--- config.mk ---
export PLATFORM = asap7
export DESIGN_NAME = clock_phase_generator
export DESIGN_NICKNAME = d
export VERILOG_FILES = /design/src/rtl/clock_phase_generator.sv
export SDC_FILE = /design/constraint.sdc
export NUM_CORES = 1
export LEC_CHECK = 0
export ABC_CLOCK_PERIOD_IN_PS = 190
export BUFFER_PORTS_ARGS = -buffer_cell BUFx2_ASAP7_75t_R
export CORE_AREA = 1 1 8 6.1
export CORNER = BC
export CTS_CLUSTER_DIAMETER = 15
export DETAILED_ROUTE_END_ITERATION = 10
export DIE_AREA = 0 0 9 7.1
export PLACE_DENSITY = 0.75
export SETUP_SLACK_MARGIN = 5.0
export SYNTH_ARGS = -nofsm -noshare
export SYNTH_HDL_FRONTEND = slang
export SYNTH_SLANG_ARGS = --single-unit
--- constraint.sdc ---
# times in ps, capacitances in fF
create_clock -name CLK -period 190 [get_ports CLK]
set_input_delay 47.5 -clock CLK [delete_from_list [all_inputs] [get_ports CLK]]
set_output_delay 47.5 -clock CLK [all_outputs]
set_load 2 [all_outputs]
--- src/rtl/clock_phase_generator.sv ---
// -----------------------------------------------------------------------------
// clock_phase_generator
//
// Produces the three-phase timing references (P/Q/R and complements) and the
// BOP clock-driver enable. The master oscillator is divided into an 8-step
// bit-time sequence. The block runs a power-up warm-up, asserts BOP and then
// shuts down in order when power fails. It also numbers bit times for the
// rest of the machine.
//
// Parameters
//   DIV     CLK cycles per step (>= 2)
//   WARMUP  full 8-step cycles run with BOP low before BOP asserts (>= 1)
//   BT_MAX  last bit-time number; BT wraps BT_MAX -> 0
//
// Ports
//   CLK        in   master oscillator; all state changes on the rising edge
//   RESETN     in   asynchronous active-low reset
//   PWR_OK     in   power-good level, synchronous to CLK
//   SS_MODE    in   single-step maintenance mode
//   SS_STEP    in   single-step request level; each rising edge advances one step
//   CGPP/CGPPN out  P phase reference and complement (registered)
//   CGQP/CGQPN out  Q phase reference and complement (registered)
//   CGRP/CGRPN out  R phase reference and complement (registered)
//   BOP        out  clock-driver enable (registered)
//   STEP       out  current step 0..7
//   BT         out  current bit time 0..BT_MAX
//   BT_END     out  high during the final CLK of step 7 in RUN/DRAIN
//   RUNNING    out  high in WARMUP, RUN and DRAIN
//   DBG_STATE  out  FSM state: 0 OFF, 1 WARMUP, 2 RUN, 3 DRAIN
//
// There is no valid/ready handshake here. SS_STEP is a level, and only its
// rising edge matters. PWR_OK and SS_MODE are levels sampled on every edge.
// -----------------------------------------------------------------------------
module clock_phase_generator #(
   parameter int DIV    = 4,
   parameter int WARMUP = 2,
   parameter int BT_MAX = 13
) (
   input  logic       CLK,
   input  logic       RESETN,
   input  logic       PWR_OK,
   input  logic       SS_MODE,
   input  logic       SS_STEP,
   output logic       CGPP,
   output logic       CGPPN,
   output logic       CGQP,
   output logic       CGQPN,
   output logic       CGRP,
   output logic       CGRPN,
   output logic       BOP,
   output logic [2:0] STEP,
   output logic [3:0] BT,
   output logic       BT_END,
   output logic       RUNNING,
   output logic [1:0] DBG_STATE
);

   localparam int DW = (DIV > 1) ? $clog2(DIV) : 1;
   localparam int WW = (WARMUP > 1) ? $clog2(WARMUP) : 1;

   typedef enum logic [1:0] {
      S_OFF    = 2'd0,
      S_WARMUP = 2'd1,
      S_RUN    = 2'd2,
      S_DRAIN  = 2'd3
   } state_t;

   state_t        state, state_nx;
   logic [DW-1:0] dcnt, dcnt_nx;
   logic [WW-1:0] wcnt, wcnt_nx;
   logic [2:0]    step_nx;
   logic [3:0]    bt_nx;
   logic          ss_mode_q, ss_step_q, ss_edge_q;
   logic          tick, last_step;
   logic          p_nx, q_nx, r_nx, bop_nx;

   // The mode is taken from its register, so a change of SS_MODE acts on the
   // next CLK. The single-step edge is registered too. This keeps BT_END free
   // of any combinational path from the inputs.
   assign tick      = (state != S_OFF) &&
                      (ss_mode_q ? ss_edge_q : (dcnt == DW'(DIV - 1)));
   assign last_step = (STEP == 3'd7);

   // ---------------------------------------------------------------------------
   // State register (all sequential state)
   // ---------------------------------------------------------------------------
   always_ff @(posedge CLK or negedge RESETN) begin
      if (!RESETN) begin
         state     <= S_OFF;
         dcnt      <= '0;
         wcnt      <= '0;
         STEP      <= '0;
         BT        <= '0;
         ss_mode_q <= 1'b0;
         ss_step_q <= 1'b0;
         ss_edge_q <= 1'b0;
         CGPP      <= 1'b0;
         CGPPN     <= 1'b1;
         CGQP      <= 1'b0;
         CGQPN     <= 1'b1;
         CGRP      <= 1'b0;
         CGRPN     <= 1'b1;
         BOP       <= 1'b0;
      end else begin
         state     <= state_nx;
         dcnt      <= dcnt_nx;
         wcnt      <= wcnt_nx;
         STEP      <= step_nx;
         BT        <= bt_nx;
         ss_mode_q <= SS_MODE;
         ss_step_q <= SS_STEP;
         ss_edge_q <= SS_STEP & ~ss_step_q;
         CGPP      <= p_nx;
         CGPPN     <= ~p_nx;
         CGQP      <= q_nx;
         CGQPN     <= ~q_nx;
         CGRP      <= r_nx;
         CGRPN     <= ~r_nx;
         BOP       <= bop_nx;
      end
   end

   // ---------------------------------------------------------------------------
   // Next-state logic
   // ---------------------------------------------------------------------------
   always_comb begin
      state_nx = state;
      wcnt_nx  = wcnt;
      step_nx  = STEP;
      bt_nx    = BT;
      unique case (state)
         S_OFF: begin
            step_nx = 3'd0;
            wcnt_nx = '0;
            if (PWR_OK) state_nx = S_WARMUP;
         end
         S_WARMUP: begin
            if (!PWR_OK) begin
               state_nx = S_OFF;
               step_nx  = 3'd0;
               wcnt_nx  = '0;
            end else if (tick) begin
               step_nx = STEP + 3'd1;
               if (last_step) begin
                  if (wcnt == WW'(WARMUP - 1)) begin
                     state_nx = S_RUN;
                     wcnt_nx  = '0;
                     bt_nx    = 4'd0;
                  end else begin
                     wcnt_nx = wcnt + WW'(1);
                  end
               end
            end
         end
         S_RUN: begin
            if (tick) begin
               step_nx = STEP + 3'd1;
               if (last_step) bt_nx = (BT == 4'(BT_MAX)) ? 4'd0 : BT + 4'd1;
            end
            if (!PWR_OK) state_nx = S_DRAIN;
         end
         S_DRAIN: begin
            // Once draining, the shutdown finishes at the end of the bit time,
            // even if power comes back.
            if (tick) begin
               step_nx = STEP + 3'd1;
               if (last_step) state_nx = S_OFF;
            end
         end
         default: state_nx = S_OFF;
      endcase

      // The divider is held at 0 while single-stepping. It restarts from 0 on
      // a change of mode in either direction, and it is idle outside the
      // running states.
      if (state == S_OFF || state_nx == S_OFF || SS_MODE || ss_mode_q || tick)
         dcnt_nx = '0;
      else
         dcnt_nx = dcnt + DW'(1);
   end

   // ---------------------------------------------------------------------------
   // Output logic: phase/BOP next values (registered above) and the
   // state-decoded outputs.
   // ---------------------------------------------------------------------------
   always_comb begin
      p_nx   = 1'b0;
      q_nx   = 1'b0;
      r_nx   = 1'b0;
      bop_nx = 1'b0;
      if (state_nx != S_OFF) begin
         case (step_nx)
            3'd0: begin p_nx = 1'b1; q_nx = 1'b1; end
            3'd1: begin p_nx = 1'b1; q_nx = 1'b1; r_nx = 1'b1; end
            3'd2: begin p_nx = 1'b1; r_nx = 1'b1; end
            3'd3: begin p_nx = 1'b1; end
            3'd4: begin q_nx = 1'b1; end
            3'd5: begin q_nx = 1'b1; r_nx = 1'b1; end
            3'd6: begin r_nx = 1'b1; end
            default: ;
         endcase
         bop_nx = (state_nx == S_RUN) || (state_nx == S_DRAIN);
      end
   end

   assign BT_END    = tick && last_step && ((state == S_RUN) || (state == S_DRAIN));
   assign RUNNING   = (state != S_OFF);
   assign DBG_STATE = state;

endmodule

--- asap7_excerpts/config.mk ---
# Excerpt of asap7/config.mk
# The design's config.mk overrides what is set with ?=.
export DONT_USE_CELLS          = *x1p*_ASAP7* *xp*_ASAP7*
export DONT_USE_CELLS          += SDF* ICG*
export IO_PLACER_H             ?= M4
export IO_PLACER_V             ?= M5
export MIN_ROUTING_LAYER       ?= M2
export MIN_CLK_ROUTING_LAYER   ?= M4
export MAX_ROUTING_LAYER       ?= M7
--- asap7_excerpts/tech.lef ---
# Excerpt of asap7/lef/asap7_tech_1x_201209.lef
LAYER M1
  TYPE ROUTING ;
  DIRECTION VERTICAL ;
  PITCH 0.036 ;
  WIDTH 0.018 ;
END M1
LAYER M2
  TYPE ROUTING ;
  DIRECTION HORIZONTAL ;
  WIDTH 0.018 ;
  PITCH 0.045 0.036 ;
END M2
LAYER M3
  TYPE ROUTING ;
  DIRECTION VERTICAL ;
  PITCH 0.036 ;
  WIDTH 0.018 ;
END M3
LAYER M4
  TYPE ROUTING ;
  DIRECTION HORIZONTAL ;
  PITCH 0.048 ;
  WIDTH 0.024 ;
END M4
LAYER M5
  TYPE ROUTING ;
  DIRECTION VERTICAL ;
  PITCH 0.048 ;
  WIDTH 0.024 ;
END M5
LAYER M6
  TYPE ROUTING ;
  DIRECTION HORIZONTAL ;
  PITCH 0.064 ;
  WIDTH 0.032 ;
END M6
LAYER M7
  TYPE ROUTING ;
  DIRECTION VERTICAL ;
  PITCH 0.064 ;
  WIDTH 0.032 ;
  TYPE ROUTING ;
  DIRECTION VERTICAL ;
END M7
# Excerpt of asap7/lef/asap7sc7p5t_28_R_1x_220121a.lef
SITE asap7sc7p5t
  CLASS CORE ;
  SIZE 0.054 BY 0.270 ;
END asap7sc7p5t
--- asap7_excerpts/setRC.tcl ---
# Excerpt of asap7/setRC.tcl
# kohm/um and fF/um, for estimates until the routed wires are extracted.
set_layer_rc -layer M2 -resistance 4.62311E-02 -capacitance 1.84542E-01
set_layer_rc -layer M3 -resistance 3.63251E-02 -capacitance 1.53955E-01
set_layer_rc -layer M4 -resistance 2.03083E-02 -capacitance 1.89434E-01
set_layer_rc -layer M5 -resistance 1.93005E-02 -capacitance 1.71593E-01
set_layer_rc -layer M6 -resistance 1.18619E-02 -capacitance 1.76146E-01
set_layer_rc -layer M7 -resistance 1.25311E-02 -capacitance 1.47030E-01
set_wire_rc -signal -resistance 3.23151E-02 -capacitance 1.73323E-01
set_wire_rc -clock -resistance 5.13971E-02 -capacitance 1.44549E-01
--- asap7_excerpts/cells.lib ---
/* Excerpt of the cell library that the flow read, with its values unchanged. It holds, for a
   selection of cell families, the type with the most total area after synthesis of the first run.
   Some cells of the worst setup path after synthesis of the first run are included. Some of that
   path's arcs have their delay table, in full. Of an arc's conditions, only those that set its
   delay on the path are kept. All files have the units and conditions of the first. Everything else
   is left out. */
/* asap7/lib/NLDM/asap7sc7p5t_AO_RVT_FF_nldm_211120.lib.gz */
library (asap7sc7p5t_AO_RVT_FF_nldm_211120) {
  delay_model : table_lookup;
  capacitive_load_unit (1,ff);
  leakage_power_unit : "1pW";
  time_unit : "1ps";
  voltage_unit : "1V";
  input_threshold_pct_fall : 50;
  input_threshold_pct_rise : 50;
  nom_temperature : 0;
  nom_voltage : 0.77;
  output_threshold_pct_fall : 50;
  output_threshold_pct_rise : 50;
  slew_lower_threshold_pct_fall : 10;
  slew_lower_threshold_pct_rise : 10;
  slew_upper_threshold_pct_fall : 90;
  slew_upper_threshold_pct_rise : 90;
  operating_conditions (PVT_0P77V_0C) {
    process : 1;
    temperature : 0;
    voltage : 0.77;
  }
  lu_table_template (delay_template_7x7_x1) {
    variable_1 : input_net_transition;
    variable_2 : total_output_net_capacitance;
  }
  cell (AO21x1_ASAP7_75t_R) {
    area : 0.08748;
    leakage_power () {
      value : 82.0151;
    }
    pin (Y) {
      direction : output;
      function : "(A1 * A2) + (B)";
    }
    pin (A1) {
      direction : input;
      capacitance : 0.620008;
    }
    pin (A2) {
      direction : input;
      capacitance : 0.634173;
    }
    pin (B) {
      direction : input;
      capacitance : 0.634463;
    }
  }
  cell (AO221x2_ASAP7_75t_R) {
    area : 0.16038;
    pin (Y) {
      direction : output;
      function : "(A1 * A2) + (B1 * B2) + (C)";
      timing () {
        related_pin : "C";
        timing_sense : positive_unate;
        timing_type : combinational;
        when : "(A1 * !A2 * B1 * !B2)";
        cell_fall (delay_template_7x7_x1) {
          index_1 ("5, 10, 20, 40, 80, 160, 320");
          index_2 ("1.44, 2.88, 5.76, 11.52, 23.04, 46.08, 92.16");
          values ( \
            "25.6064, 28.5583, 33.2913, 41.2124, 55.3756, 82.4121, 135.955", \
            "26.7387, 29.6882, 34.4328, 42.3714, 56.5423, 83.5727, 137.097", \
            "28.9955, 31.9456, 36.6931, 44.6344, 58.8086, 85.8477, 139.384", \
            "33.3838, 36.3963, 41.1634, 49.1109, 63.2917, 90.3277, 143.859", \
            "40.1241, 43.2219, 48.1509, 56.2182, 70.5526, 97.6654, 151.18", \
            "50.2115, 53.44, 58.479, 66.8725, 81.3144, 108.673, 162.223", \
            "64.9532, 68.5464, 74.2001, 82.969, 97.5562, 124.822, 178.409" \
          );
        }
      }
    }
    pin (A1) {
      direction : input;
      capacitance : 0.523944;
    }
    pin (A2) {
      direction : input;
      capacitance : 0.489429;
    }
    pin (B1) {
      direction : input;
      capacitance : 0.570629;
    }
    pin (B2) {
      direction : input;
      capacitance : 0.537131;
    }
    pin (C) {
      direction : input;
      capacitance : 0.533998;
    }
  }
}
/* asap7/lib/NLDM/asap7sc7p5t_INVBUF_RVT_FF_nldm_220122.lib.gz */
library (asap7sc7p5t_INVBUF_RVT_FF_nldm_211120) {
  cell (INVx1_ASAP7_75t_R) {
    area : 0.04374;
    leakage_power () {
      value : 32.6162;
    }
    pin (Y) {
      direction : output;
      function : "!A";
    }
    pin (A) {
      direction : input;
      capacitance : 0.683716;
    }
  }
}
/* asap7/lib/NLDM/asap7sc7p5t_OA_RVT_FF_nldm_211120.lib.gz */
library (asap7sc7p5t_OA_RVT_FF_nldm_211120) {
  lu_table_template (delay_template_7x7_x1) {
    variable_1 : input_net_transition;
    variable_2 : total_output_net_capacitance;
  }
  cell (OA21x2_ASAP7_75t_R) {
    area : 0.10206;
    leakage_power () {
      value : 118.393;
    }
    pin (Y) {
      direction : output;
      function : "(A1 * B) + (A2 * B)";
      timing () {
        related_pin : "A1";
        timing_sense : positive_unate;
        timing_type : combinational;
        cell_fall (delay_template_7x7_x1) {
          index_1 ("5, 10, 20, 40, 80, 160, 320");
          index_2 ("1.44, 2.88, 5.76, 11.52, 23.04, 46.08, 92.16");
          values ( \
            "16.9888, 19.4744, 23.5925, 30.8285, 44.4644, 71.2803, 124.764", \
            "18.0556, 20.5361, 24.6566, 31.9028, 45.534, 72.3642, 125.871", \
            "20.2547, 22.7275, 26.8179, 34.0033, 47.6281, 74.5127, 127.923", \
            "23.7309, 26.284, 30.5035, 37.8566, 51.5199, 78.3427, 131.831", \
            "29.0106, 31.7012, 36.047, 43.5237, 57.2979, 84.1206, 137.581", \
            "36.7434, 39.6477, 44.2654, 51.9074, 65.7758, 92.7177, 146.326", \
            "48.0763, 51.3305, 56.2412, 64.256, 78.4745, 105.434, 158.912" \
          );
        }
      }
    }
    pin (A1) {
      direction : input;
      capacitance : 0.618357;
    }
    pin (A2) {
      direction : input;
      capacitance : 0.64849;
    }
    pin (B) {
      direction : input;
      capacitance : 0.636321;
    }
  }
}
/* asap7/lib/NLDM/asap7sc7p5t_SIMPLE_RVT_FF_nldm_211120.lib.gz */
library (asap7sc7p5t_SIMPLE_RVT_FF_nldm_250407) {
  cell (NAND2x1_ASAP7_75t_R) {
    area : 0.08748;
    cell_leakage_power : 73.0228;
    leakage_power () {
      value : 73.0228;
    }
    pin (Y) {
      direction : output;
      function : "(!A) + (!B)";
    }
    pin (A) {
      direction : input;
      capacitance : 1.07898;
    }
    pin (B) {
      direction : input;
      capacitance : 1.08055;
    }
  }
}
/* asap7/lib/NLDM/asap7sc7p5t_SEQ_RVT_FF_nldm_220123.lib */
library (asap7sc7p5t_SEQ_RVT_FF_nldm_220123) {
  cell (DFFASRHQNx1_ASAP7_75t_R) {
    area : 0.37908;
    leakage_power () {
      value : 190.671;
    }
    pin (QN) {
      direction : output;
      function : "IQN";
    }
    pin (CLK) {
      direction : input;
      capacitance : 0.503152;
    }
    pin (D) {
      direction : input;
      capacitance : 0.623429;
    }
    pin (RESETN) {
      direction : input;
      capacitance : 0.802909;
    }
    pin (SETN) {
      direction : input;
      capacitance : 1.16446;
    }
    ff (IQN,IQNN) {
      clear : "!SETN";
      clocked_on : "CLK";
      next_state : "!D";
      preset : "!RESETN";
    }
  }
}
# Word-level counts from Yosys, hierarchy flattened
# Cells that the tools add are included.
totals:
  ff_bits: 22
  wordCells: 102
op_classes:
  add_sub_neg: 4
  n_eq_ne: 22
  muxes: 34
  bitwise_logic: 5
  n_reduce_logical: 22
op_table:
  columns: ["op", "n"]
  rows:
  - ["2-to-1 mux 4 bit", 7]
  - ["2-to-1 mux 2 bit", 9]
  - ["equality test 3 bit, second input constant", 4]
  - ["2-to-1 mux 1 bit", 12]
  - ["!= test 2 bit, second input constant", 6]
  - ["OR reduction 4 bit", 3]
  - ["equality test 2 bit, second input constant", 5]
  - ["one-hot mux 3 bit (3 select lines)", 1]
  - ["one-hot mux 2 bit (4 select lines)", 1]
  - ["one-hot mux 4 bit (2 select lines)", 1]
  - ["nonzero test 2 bit", 4]
  - ["AND reduction 7 bit", 1]
  - ["equality test 3 x 2 -> 1 bit, second input constant", 2]
  - ["logical OR 1 bit", 6]
  - ["2-to-1 mux 3 bit", 2]
  - ["!= test 3 bit, second input constant", 2]
  - ["adder 4 x 1 -> 4 bit, second input constant", 1]
  - ["equality test 4 bit, second input constant", 1]
  - ["zero test 2 bit", 2]
  - ["inverter 1 bit", 4]
  - ["adder 3 x 1 -> 3 bit, second input constant", 1]
  - ["equality test 3 x 1 -> 1 bit, second input constant", 1]
  - ["logical AND 1 bit", 3]
  - ["zero test 3 bit", 1]
  - ["other kinds (7)", 7]

# Logic depth before layout (Yosys ltp)
# Gate-level depths: netlist of the first run.
depth:
  depth_word: 12
  mapped_depth: 7
  depth_no_buf: 5

# Worst setup path after synthesis of the first run
# Ideal clock, no wire load.
synth_path:
  kind: "register to register"
  from: "reg dcnt[0]"
  to: "reg BT[3]"
  setup_time_ps: 15.0
  arrival_time_ps: 179.9
  setup_slack_ps: -4.9
  path_stages_with_launch: 6
  n_path_buf: 0
  period_less_slack_ps: 194.9
  cell_sequence: "DFFASRHQNx1 OA21x2 AO221x2 OR5x1 OR4x1 NAND2x1"
synth_between:
  elab_chain_len: 5
synth_lines:
  columns: ["element", "line", "source"]
  rows:
  - ["start: declaration", "69", "logic [DW-1:0] dcnt, dcnt_nx;"]
  - ["start signal: assignment", "106", "dcnt <= dcnt_nx;"]
  - ["equality test 2 bit (*)", "81", "(ss_mode_q ? ss_edge_q : (dcnt == DW'(DIV - 1)));"]
  - ["2-to-1 mux 1 bit (*)", "81", null]
  - ["logical AND 1 bit (*)", "80", "assign tick = (state != S_OFF) &&"]
  - ["!= test 2 bit (no source line)", null, null]
  - ["AND reduction 7 bit (no source line) (*)", null, null]
  - ["end signal: assignment", "109", "BT <= bt_nx;"]
  - ["end: declaration", "52", "output logic [3:0] BT,"]
# Mark *: on every way between the ends. The rest lies on a longest branch, timed or not.
# A chain may end at the register's enable or synchronous reset.

# Worst setup path in the final report of the first run
layout_path:
  from: "reg ss_mode_q"
  to: "out BT_END"
layout_between:
  elab_chain_len: 4
layout_lines:
  columns: ["element", "line", "source"]
  rows:
  - ["start: declaration", "73", "logic ss_mode_q, ss_step_q, ss_edge_q;"]
  - ["start signal: assignment", "94", "ss_mode_q <= 1'b0;"]
  - ["start signal: assignment", "110", "ss_mode_q <= SS_MODE;"]
  - ["2-to-1 mux 1 bit", "81", null]
  - ["logical AND 1 bit", "80", null]
  - ["logical AND 1 bit (2 in series)", "206", "assign BT_END = tick && last_step && ((state == S_RUN) || (state == S_DRAIN));"]
  - ["end: declaration", "53", "output logic BT_END,"]
# Every way passes these cells.

# Use of the excerpt's cells after synthesis of the first run
synth_cell_usage:
  columns: ["cell_type", "n", "total_area_um2"]
  rows:
  - ["DFFASRHQNx1", 21, 7.961]
  - ["OA21x2", 10, 1.021]
  - ["INVx1", 18, 0.787]
  - ["AO21x1", 7, 0.612]
  - ["NAND2x1", 6, 0.525]
  - ["AO221x2", 1, 0.160]
  - ["other types (23)", 50, 5.161]
  - ["total", 113, 16.228]

# Slew, load and delay along the worst setup path after synthesis of the first run
# Ideal clock, no wire load.
synth_path_start:
  kind: "register to register"
  launch_clk_at_ps: 0.0
synth_arcs:
  columns: ["cell_type", "pins", "edges", "in_slew_ps", "fanout", "load_fF", "cell_delay_ps", "out_arrival_ps"]
  rows:
  - ["DFFASRHQNx1", "CLK->QN", "rise->fall", 0.0, 4, 2.88, 45.2, 45.2]
  - ["OA21x2", "A1->Y", "fall->fall", 26.9, 3, 2.46, 23.2, 68.4]
  - ["AO221x2", "C->Y", "fall->fall", 11.0, 6, 4.13, 32.0, 100.4]
  - ["OR5x1", "E->Y", "fall->fall", 17.1, 3, 2.94, 41.9, 142.3]
  - ["OR4x1", "D->Y", "fall->fall", 23.2, 1, 1.08, 29.6, 171.9]
  - ["NAND2x1", "B->Y", "fall->rise", 12.2, 1, 0.62, 8.0, 179.9]
synth_capture:
  arrival_time_ps: 179.9
  required_ps: 175.0
  setup_slack_ps: -4.9

==> results of run 1 <==
## synth_stat cells, types with 3 or more instances
cell and count:
OR3x1 4, AND3x1 3, OA21x2 10, BUFx2 3, OAI21x1 5, OR2x2 5
BUFx3 3, INVx1 18, DFFASRHQNx1 21, NOR2x1 3, NAND2x1 6, AND2x2 5
AO21x1 7
## logic make-up (layout without fill, tap and decap cells)
kind of cell           Yosys count  in the layout  share of synthesized area [%]
XOR/XNOR                         2              2                           1.98
flip-flops                      21             21                           49.1
AO/OA/AOI/OAI                   31             31                           22.1
buffers and inverters           26             73                           8.54
AND/OR/NAND/NOR                 32             32                           18.1
other                            1             21                          0.270
## registers in the layout (all words and copies together) (netlist names)
name,flops
BT,4
CGPP,1
CGPPN,1
CGQP,1
CGQPN,1
CGRP,1
CGRPN,1
DBG_STATE,2
STEP,3
dcnt,2
ss_edge_q,1
ss_mode_q,1
ss_step_q,1
wcnt,1
## worst reg2reg max path: stages, from the launching register on
cell and delay [ps]:
DFFASRHQNx1 53, INVx1 18, AOI221x1 18, BUFx3 18, BUFx3 14, BUFx3 13
AOI22x1 11, OA21x2 26, OA22x2 20
## power by group through the flow
stage	clock network (mW)	logic, mW	registers, mW
final	0.110	0.127	0.143
after global routing	0.115	0.133	0.144
after CTS	0.111	0.119	0.143
after detailed placement	0	0.103	0.149
after global placement	0	0.102	0.149
after floorplan	0	0.0741	0.146
## layer usage
layer	vias up	routed length, um
M6	0	0
M7	-	0
M4	16	34
M2	668	115
M1	486	-
M3	68	156
M5	0	10
## through the flow
step	TNS (ps)	worst slack, ps	hold WS (ps)	utilization, %	power [mW]
floorplan	0	0.884	21.7	-	0.220
global placement	0	3.41	40.8	60.3	0.251
detailed placement	0	0.117	42.0	60.3	0.252
CTS	-28.7	-12.8	8.94	65.2	0.373
global route	-101	-19.8	7.50	66.5	0.392
finish	-65.7	-15.8	8.93	66.5	0.380
## cell type report
cell class / instances / area (um^2) / area share [%]
well taps: 36 / 1.05 / 4.67
inverters: 20 / 0.962 / 4.28
multi-input cells: 65 / 6.97 / 31.0
repair buffers: 49 / 4.18 / 18.6
clock buffers: 4 / 0.452 / 2.01
flip-flops and latches: 21 / 7.96 / 35.4
tie cells: 21 / 0.919 / 4.08
## final timing paths
check / end / cells past startpoint / slack [ps]
setup reg to reg: CGQP / 8 / -12
hold / removal: ss_step_q / 1 / 9
min in group asynchronous: ss_step_q / 1 / 18
hold reg to reg: ss_edge_q / 1 / 42
max in group asynchronous: CGQPN / 1 / 136
setup / recovery: BT_END / 4 / -16
## repair_timing
item | 4_1_cts | 5_1_grt
resized for setup | 8 | 5
setup buffers | 11 | 3
endpoints found under the setup margin | 13 | 14
hold buffers | 0 | 0
pin swaps | 5 | 5
==> impl_metrics.json, run 1 <==
{
  "min_path_type": "primary input to flop",
  "ys_async_sr_fraction_pct": 100,
  "leakage_nw": 13.3,
  "drt_iter0_markers": 11,
  "setup_ws_ps": -15.8,
  "relSlewSlack_pct": 77.9,
  "period_share_pct": 108,
  "die_width_um": 9,
  "critPathLaunchType": "flop",
  "grt.m2_usage_pct": 14.5,
  "numCtsBuffers": 3,
  "clock_path_buffers": 2,
  "instances_no_fill": 216,
  "maxCapViolations": 0,
  "yosysTopAreaCellShare_pct": 49.1,
  "crit_type": "flop to output pin",
  "yosys_warnings": 1,
  "io_buffers": 22,
  "finalHoldViolations": 0,
  "detail-route-antenna-nets": 0,
  "cpPeakStageDelay_ps": 53,
  "worstMarginPinSlew_ps": 70.8,
  "core_area_um2": 33.9,
  "worst-path-buf-inv": 1,
  "dp_hpwl_um": 226,
  "finalWirelength_um": 318,
  "violations": "setup timing",
  "grt_pass1_wl_um": 530,
  "post_dp_cell_area_um2": 20.4,
  "synth_largest_area_cell": "DFFASRHQNx1",
  "clkPwrFrac_pct": 28.9,
  "synth.avg_cell_area_um2": 0.144,
  "dieArea_um2": 63.9,
  "dr.pass1.iters": 4,
  "grt_pass1_vias": 1171,
  "layout_commonest_cell": "BUFx3",
  "grt.m4_usage_pct": 2.98,
  "vias_per_cell": 5.73,
  "worstHoldStart": "SS_STEP",
  "synth_seq_area_share_pct": 49.1,
  "wl_per_cell_um": 1.47,
  "path_clk_slew_ps": 26,
  "die_y_um": 7.10,
  "power_per_cell_area_nw_per_um2": 16900,
  "cts_tree": "built",
  "cp_data_required_time_ps": 143,
  "cts.sinks": 21,
  "r2r-start": "ss_mode_q",
  "p_sw_mw": 0.121,
  "intPower_mw": 0.259,
  "num_rows": 18,
  "grt_use_m3_pct": 13.5,
  "yosysUniqueCellTypes": 29,
  "antenna_cells": 0,
  "cpLargestDelayFamily": "flip-flops",
  "clk_latency_ps": 36,
  "dp_cells": 198,
  "cp.arrival_ps": 158,
  "place.gp.congestion": 0.513,
  "synth_area_leaders": "DFFASRHQNx1 49%, OA21x2 6.3%, INVx1 4.9%",
  "drc_errors": 0,
  "final_cell_mix": "27 x BUFx3, 22 x BUFx2, 21 x DFFASRHQNx1, 21 x TIEHIx1, 16 x INVx1",
  "cts-root-buf": "BUFx2",
  "status": "complete, but fails checks",
  "drive_gt1_share_pct": 46.7,
  "grt_remaining_overflow": 0,
  "combPwrFrac_pct": 33.5,
  "detailroute.via_count": 1238,
  "finClkSkew_ps": 3.71,
  "finalInstanceArea_um2": 22.5,
  "path_max_fanout": 4,
  "nets": 186,
  "syn_area_um2": 16.2,
  "synth-seq-cells": 21,
  "irDropWorstVdd_mv": 4.36,
  "grt_max_degree": 22,
  "rsz0062_at_grt": "yes",
  "syn_to_final_growth_pct": 38.6,
  "swShare_pct": 31.8,
  "critPathLaunch": "ss_mode_q",
  "drv_slew": 0,
  "initial_utilization_pct": 47.9,
  "busiest_layer": "M2",
  "end_kind": "output pin",
  "seqPwrFrac_pct": 37.6,
  "path_cells": "OA21x2 > AOI221x1 > AND3x1 > BUFx3",
  "synthCells": 113,
  "fmax_mhz": 4860,
  "synthFlopType": "DFFASRHQNx1",
  "track_usage_pct": 6.66,
  "setup_viol": 11,
  "slowest_stage": "DFFASRHQNx1",
  "io_pins": 23,
  "final.fill_count": 182,
  "min_period_ps": 206,
  "h-tree-depth": 1
}
No activity file was read; power rests on OpenSTA's default activity.
==> run 2, diff against run 1 <==
ABC_CLOCK_PERIOD_IN_PS = 200   (was 190)
PLACE_DENSITY = 0.72   (was 0.75)
clock period = 200 ps   (was 190 ps; I/O delays follow)
==> run 2 against run 1 <==
  * Cell count decreased by 0.93%
  * Combinational power decreased by 12%
  * Clock power decreased by 5%
  * Critical path type unchanged
  * Sequential share of layout area increased by 0.56 points
  * Critical path depth unchanged
  * The run still ends with setup timing unresolved
==> impl_metrics.json, run 2 (synthesis results as in run 1) <==
{
  "status": "complete, but fails checks",
  "violations": "setup timing",
  "end_kind": "output pin",
  "clkPwrFrac_pct": 29.7,
  "setup_tns_ps": -3.86,
  "intPower_mw": 0.241,
  "grt_max_degree": 22,
  "min_path_type": "primary input to flop",
  "relSlewSlack_pct": 75.5,
  "cts_tree": "built",
  "maxCapViolations": 0,
  "grt.m2_usage_pct": 13.8,
  "finClkSkew_ps": 2.98,
  "num_rows": 18,
  "reg2regPathDepth": 6,
  "place.gp.congestion": 0.529,
  "cp_data_required_time_ps": 150,
  "grt_remaining_overflow": 0,
  "irDropWorstVdd_mv": 4.26,
  "rrSetupSlack_ps": 3,
  "worst_hold_slack_ps": 11.1,
  "cts-root-buf": "BUFx2",
  "regMostFlops": "BT",
  "grt.m4_usage_pct": 3.05,
  "detailroute.via_count": 1261,
  "grt_pass1_vias": 1152,
  "grt_pass1_wl_um": 511,
  "core_area_um2": 33.9,
  "layout_commonest_cell": "BUFx3",
  "track_usage_pct": 6.36,
  "wl_per_cell_um": 1.43,
  "clock_path_buffers": 2,
  "hold_end": "ss_step_q",
  "drc_errors": 0,
  "die_width_um": 9,
  "holdPathStages": 1,
  "dp_hpwl_um": 224,
  "min_period_ps": 204,
  "largest_register_ffs": 4,
  "power_per_cell_area_nw_per_um2": 16000,
  "finalWirelength_um": 305,
  "finalHoldViolations": 0,
  "cts.sinks": 21,
  "detail-route-antenna-nets": 0,
  "p_sw_mw": 0.113,
  "io_pins": 23,
  "finalInstanceArea_um2": 22.1,
  "post_dp_cell_area_um2": 20.0,
  "antenna_cells": 0,
  "power_mw": 0.354,
  "dr.pass1.iters": 3,
  "clk_latency_ps": 35,
  "drv_slew": 0,
  "setup_viol": 1,
  "reg_top3": "BT (4), STEP (3)",
  "setup_ws_ps": -3.86,
  "nets": 184,
  "path_clk_slew_ps": 27,
  "period_share_pct": 102,
  "h-tree-depth": 1,
  "worstHoldStart": "SS_STEP",
  "crit_type": "flop to output pin",
  "numCtsBuffers": 3,
  "critPathLaunchType": "flop",
  "dieArea_um2": 63.9,
  "final_cell_mix": "27 x BUFx3, 22 x BUFx2, 21 x DFFASRHQNx1, 21 x TIEHIx1, 16 x INVx1",
  "initial_utilization_pct": 47.9,
  "worstMarginPinSlew_ps": 78.4,
  "vias_per_cell": 5.89,
  "io_buffers": 22,
  "rr_endpoint": "BT[3]",
  "syn_to_final_growth_pct": 36.5,
  "fmax_mhz": 4910,
  "seqPwrFrac_pct": 38.6,
  "swShare_pct": 32.0,
  "leakage_nw": 12.7,
  "drt_iter0_markers": 29,
  "rsz0062_at_grt": "yes",
  "cp.arrival_ps": 154,
  "r2r-start": "dcnt[0]",
  "path_max_fanout": 2,
  "grt_use_m3_pct": 12.6,
  "combPwrFrac_pct": 31.7,
  "die_y_um": 7.10,
  "drive_gt1_share_pct": 46.6,
  "busiest_layer": "M2"
}
run 2: cell types whose count changed in the layout (fill, tap and decap cells not counted), sizes merged:
cell	change
BUF	-2
run 2: repair_timing:
| action | in CTS | in global routing |
|---|---|---|
| pin swaps | 4 | 1 |
| setup buffers | 15 | 2 |
| gates resized for setup | 9 | 1 |
| setup endpoints to repair | 6 | 8 |
| hold buffers | 0 | 0 |
run 2: power groups by stage:
stage / clock network (mW) / registers (mW) / logic, mW
after floorplan: 0 / 0.139 / 0.0704
after global placement: 0 / 0.141 / 0.0963
after detailed placement: 0 / 0.141 / 0.0970
after CTS: 0.107 / 0.138 / 0.109
after global routing: 0.111 / 0.138 / 0.118
final: 0.105 / 0.137 / 0.112
run 2: metal layers:
layer / share of wire, % / wire (um)
M5: 3.9 / 12
M2: 35 / 107
M3: 50 / 151
M6: 0 / 0
M7: 0 / 0
M4: 11 / 34
run 2: layout make-up:
type | count | area (um^2)
Fill cell | 175 | 11.7
Sequential cell | 21 | 7.96
Multi-Input combinational cell | 65 | 6.93
Timing Repair Buffer | 47 | 3.89
Tap cell | 36 | 1.05
Inverter | 20 | 0.948
Tie cell | 21 | 0.919
Clock buffer | 4 | 0.452
run 2: how the worst max path moves through the flow:
stage,startpoint,end,slack [ps],depth (start not counted)
finish,dcnt[0],BT_END,-4,4
floorplan,dcnt[0],BT[3],5,5
detailed placement,dcnt[1],BT[3],4,5
global placement,dcnt[1],BT[3],7,5
CTS,STEP[0],BT_END,-3,4
global route,DBG_STATE[1],BT_END,-8,4
run 2: metrics by stage:
stage	setup WS (ps)	std cells	utilization, %
after global placement	7.21	193	59.0
final	-3.86	214	65.4
after detailed placement	3.51	193	59.0
after floorplan	5.12	133	-
after CTS	-2.96	212	64.9
after global routing	-7.94	214	65.4
run 2: worst max-delay path, cell delays in order (launching register included):
cell and delay (ps):
DFFASRHQNx1 47, OA21x2 22, AOI221x1 14, AND3x1 21, BUFx3 14
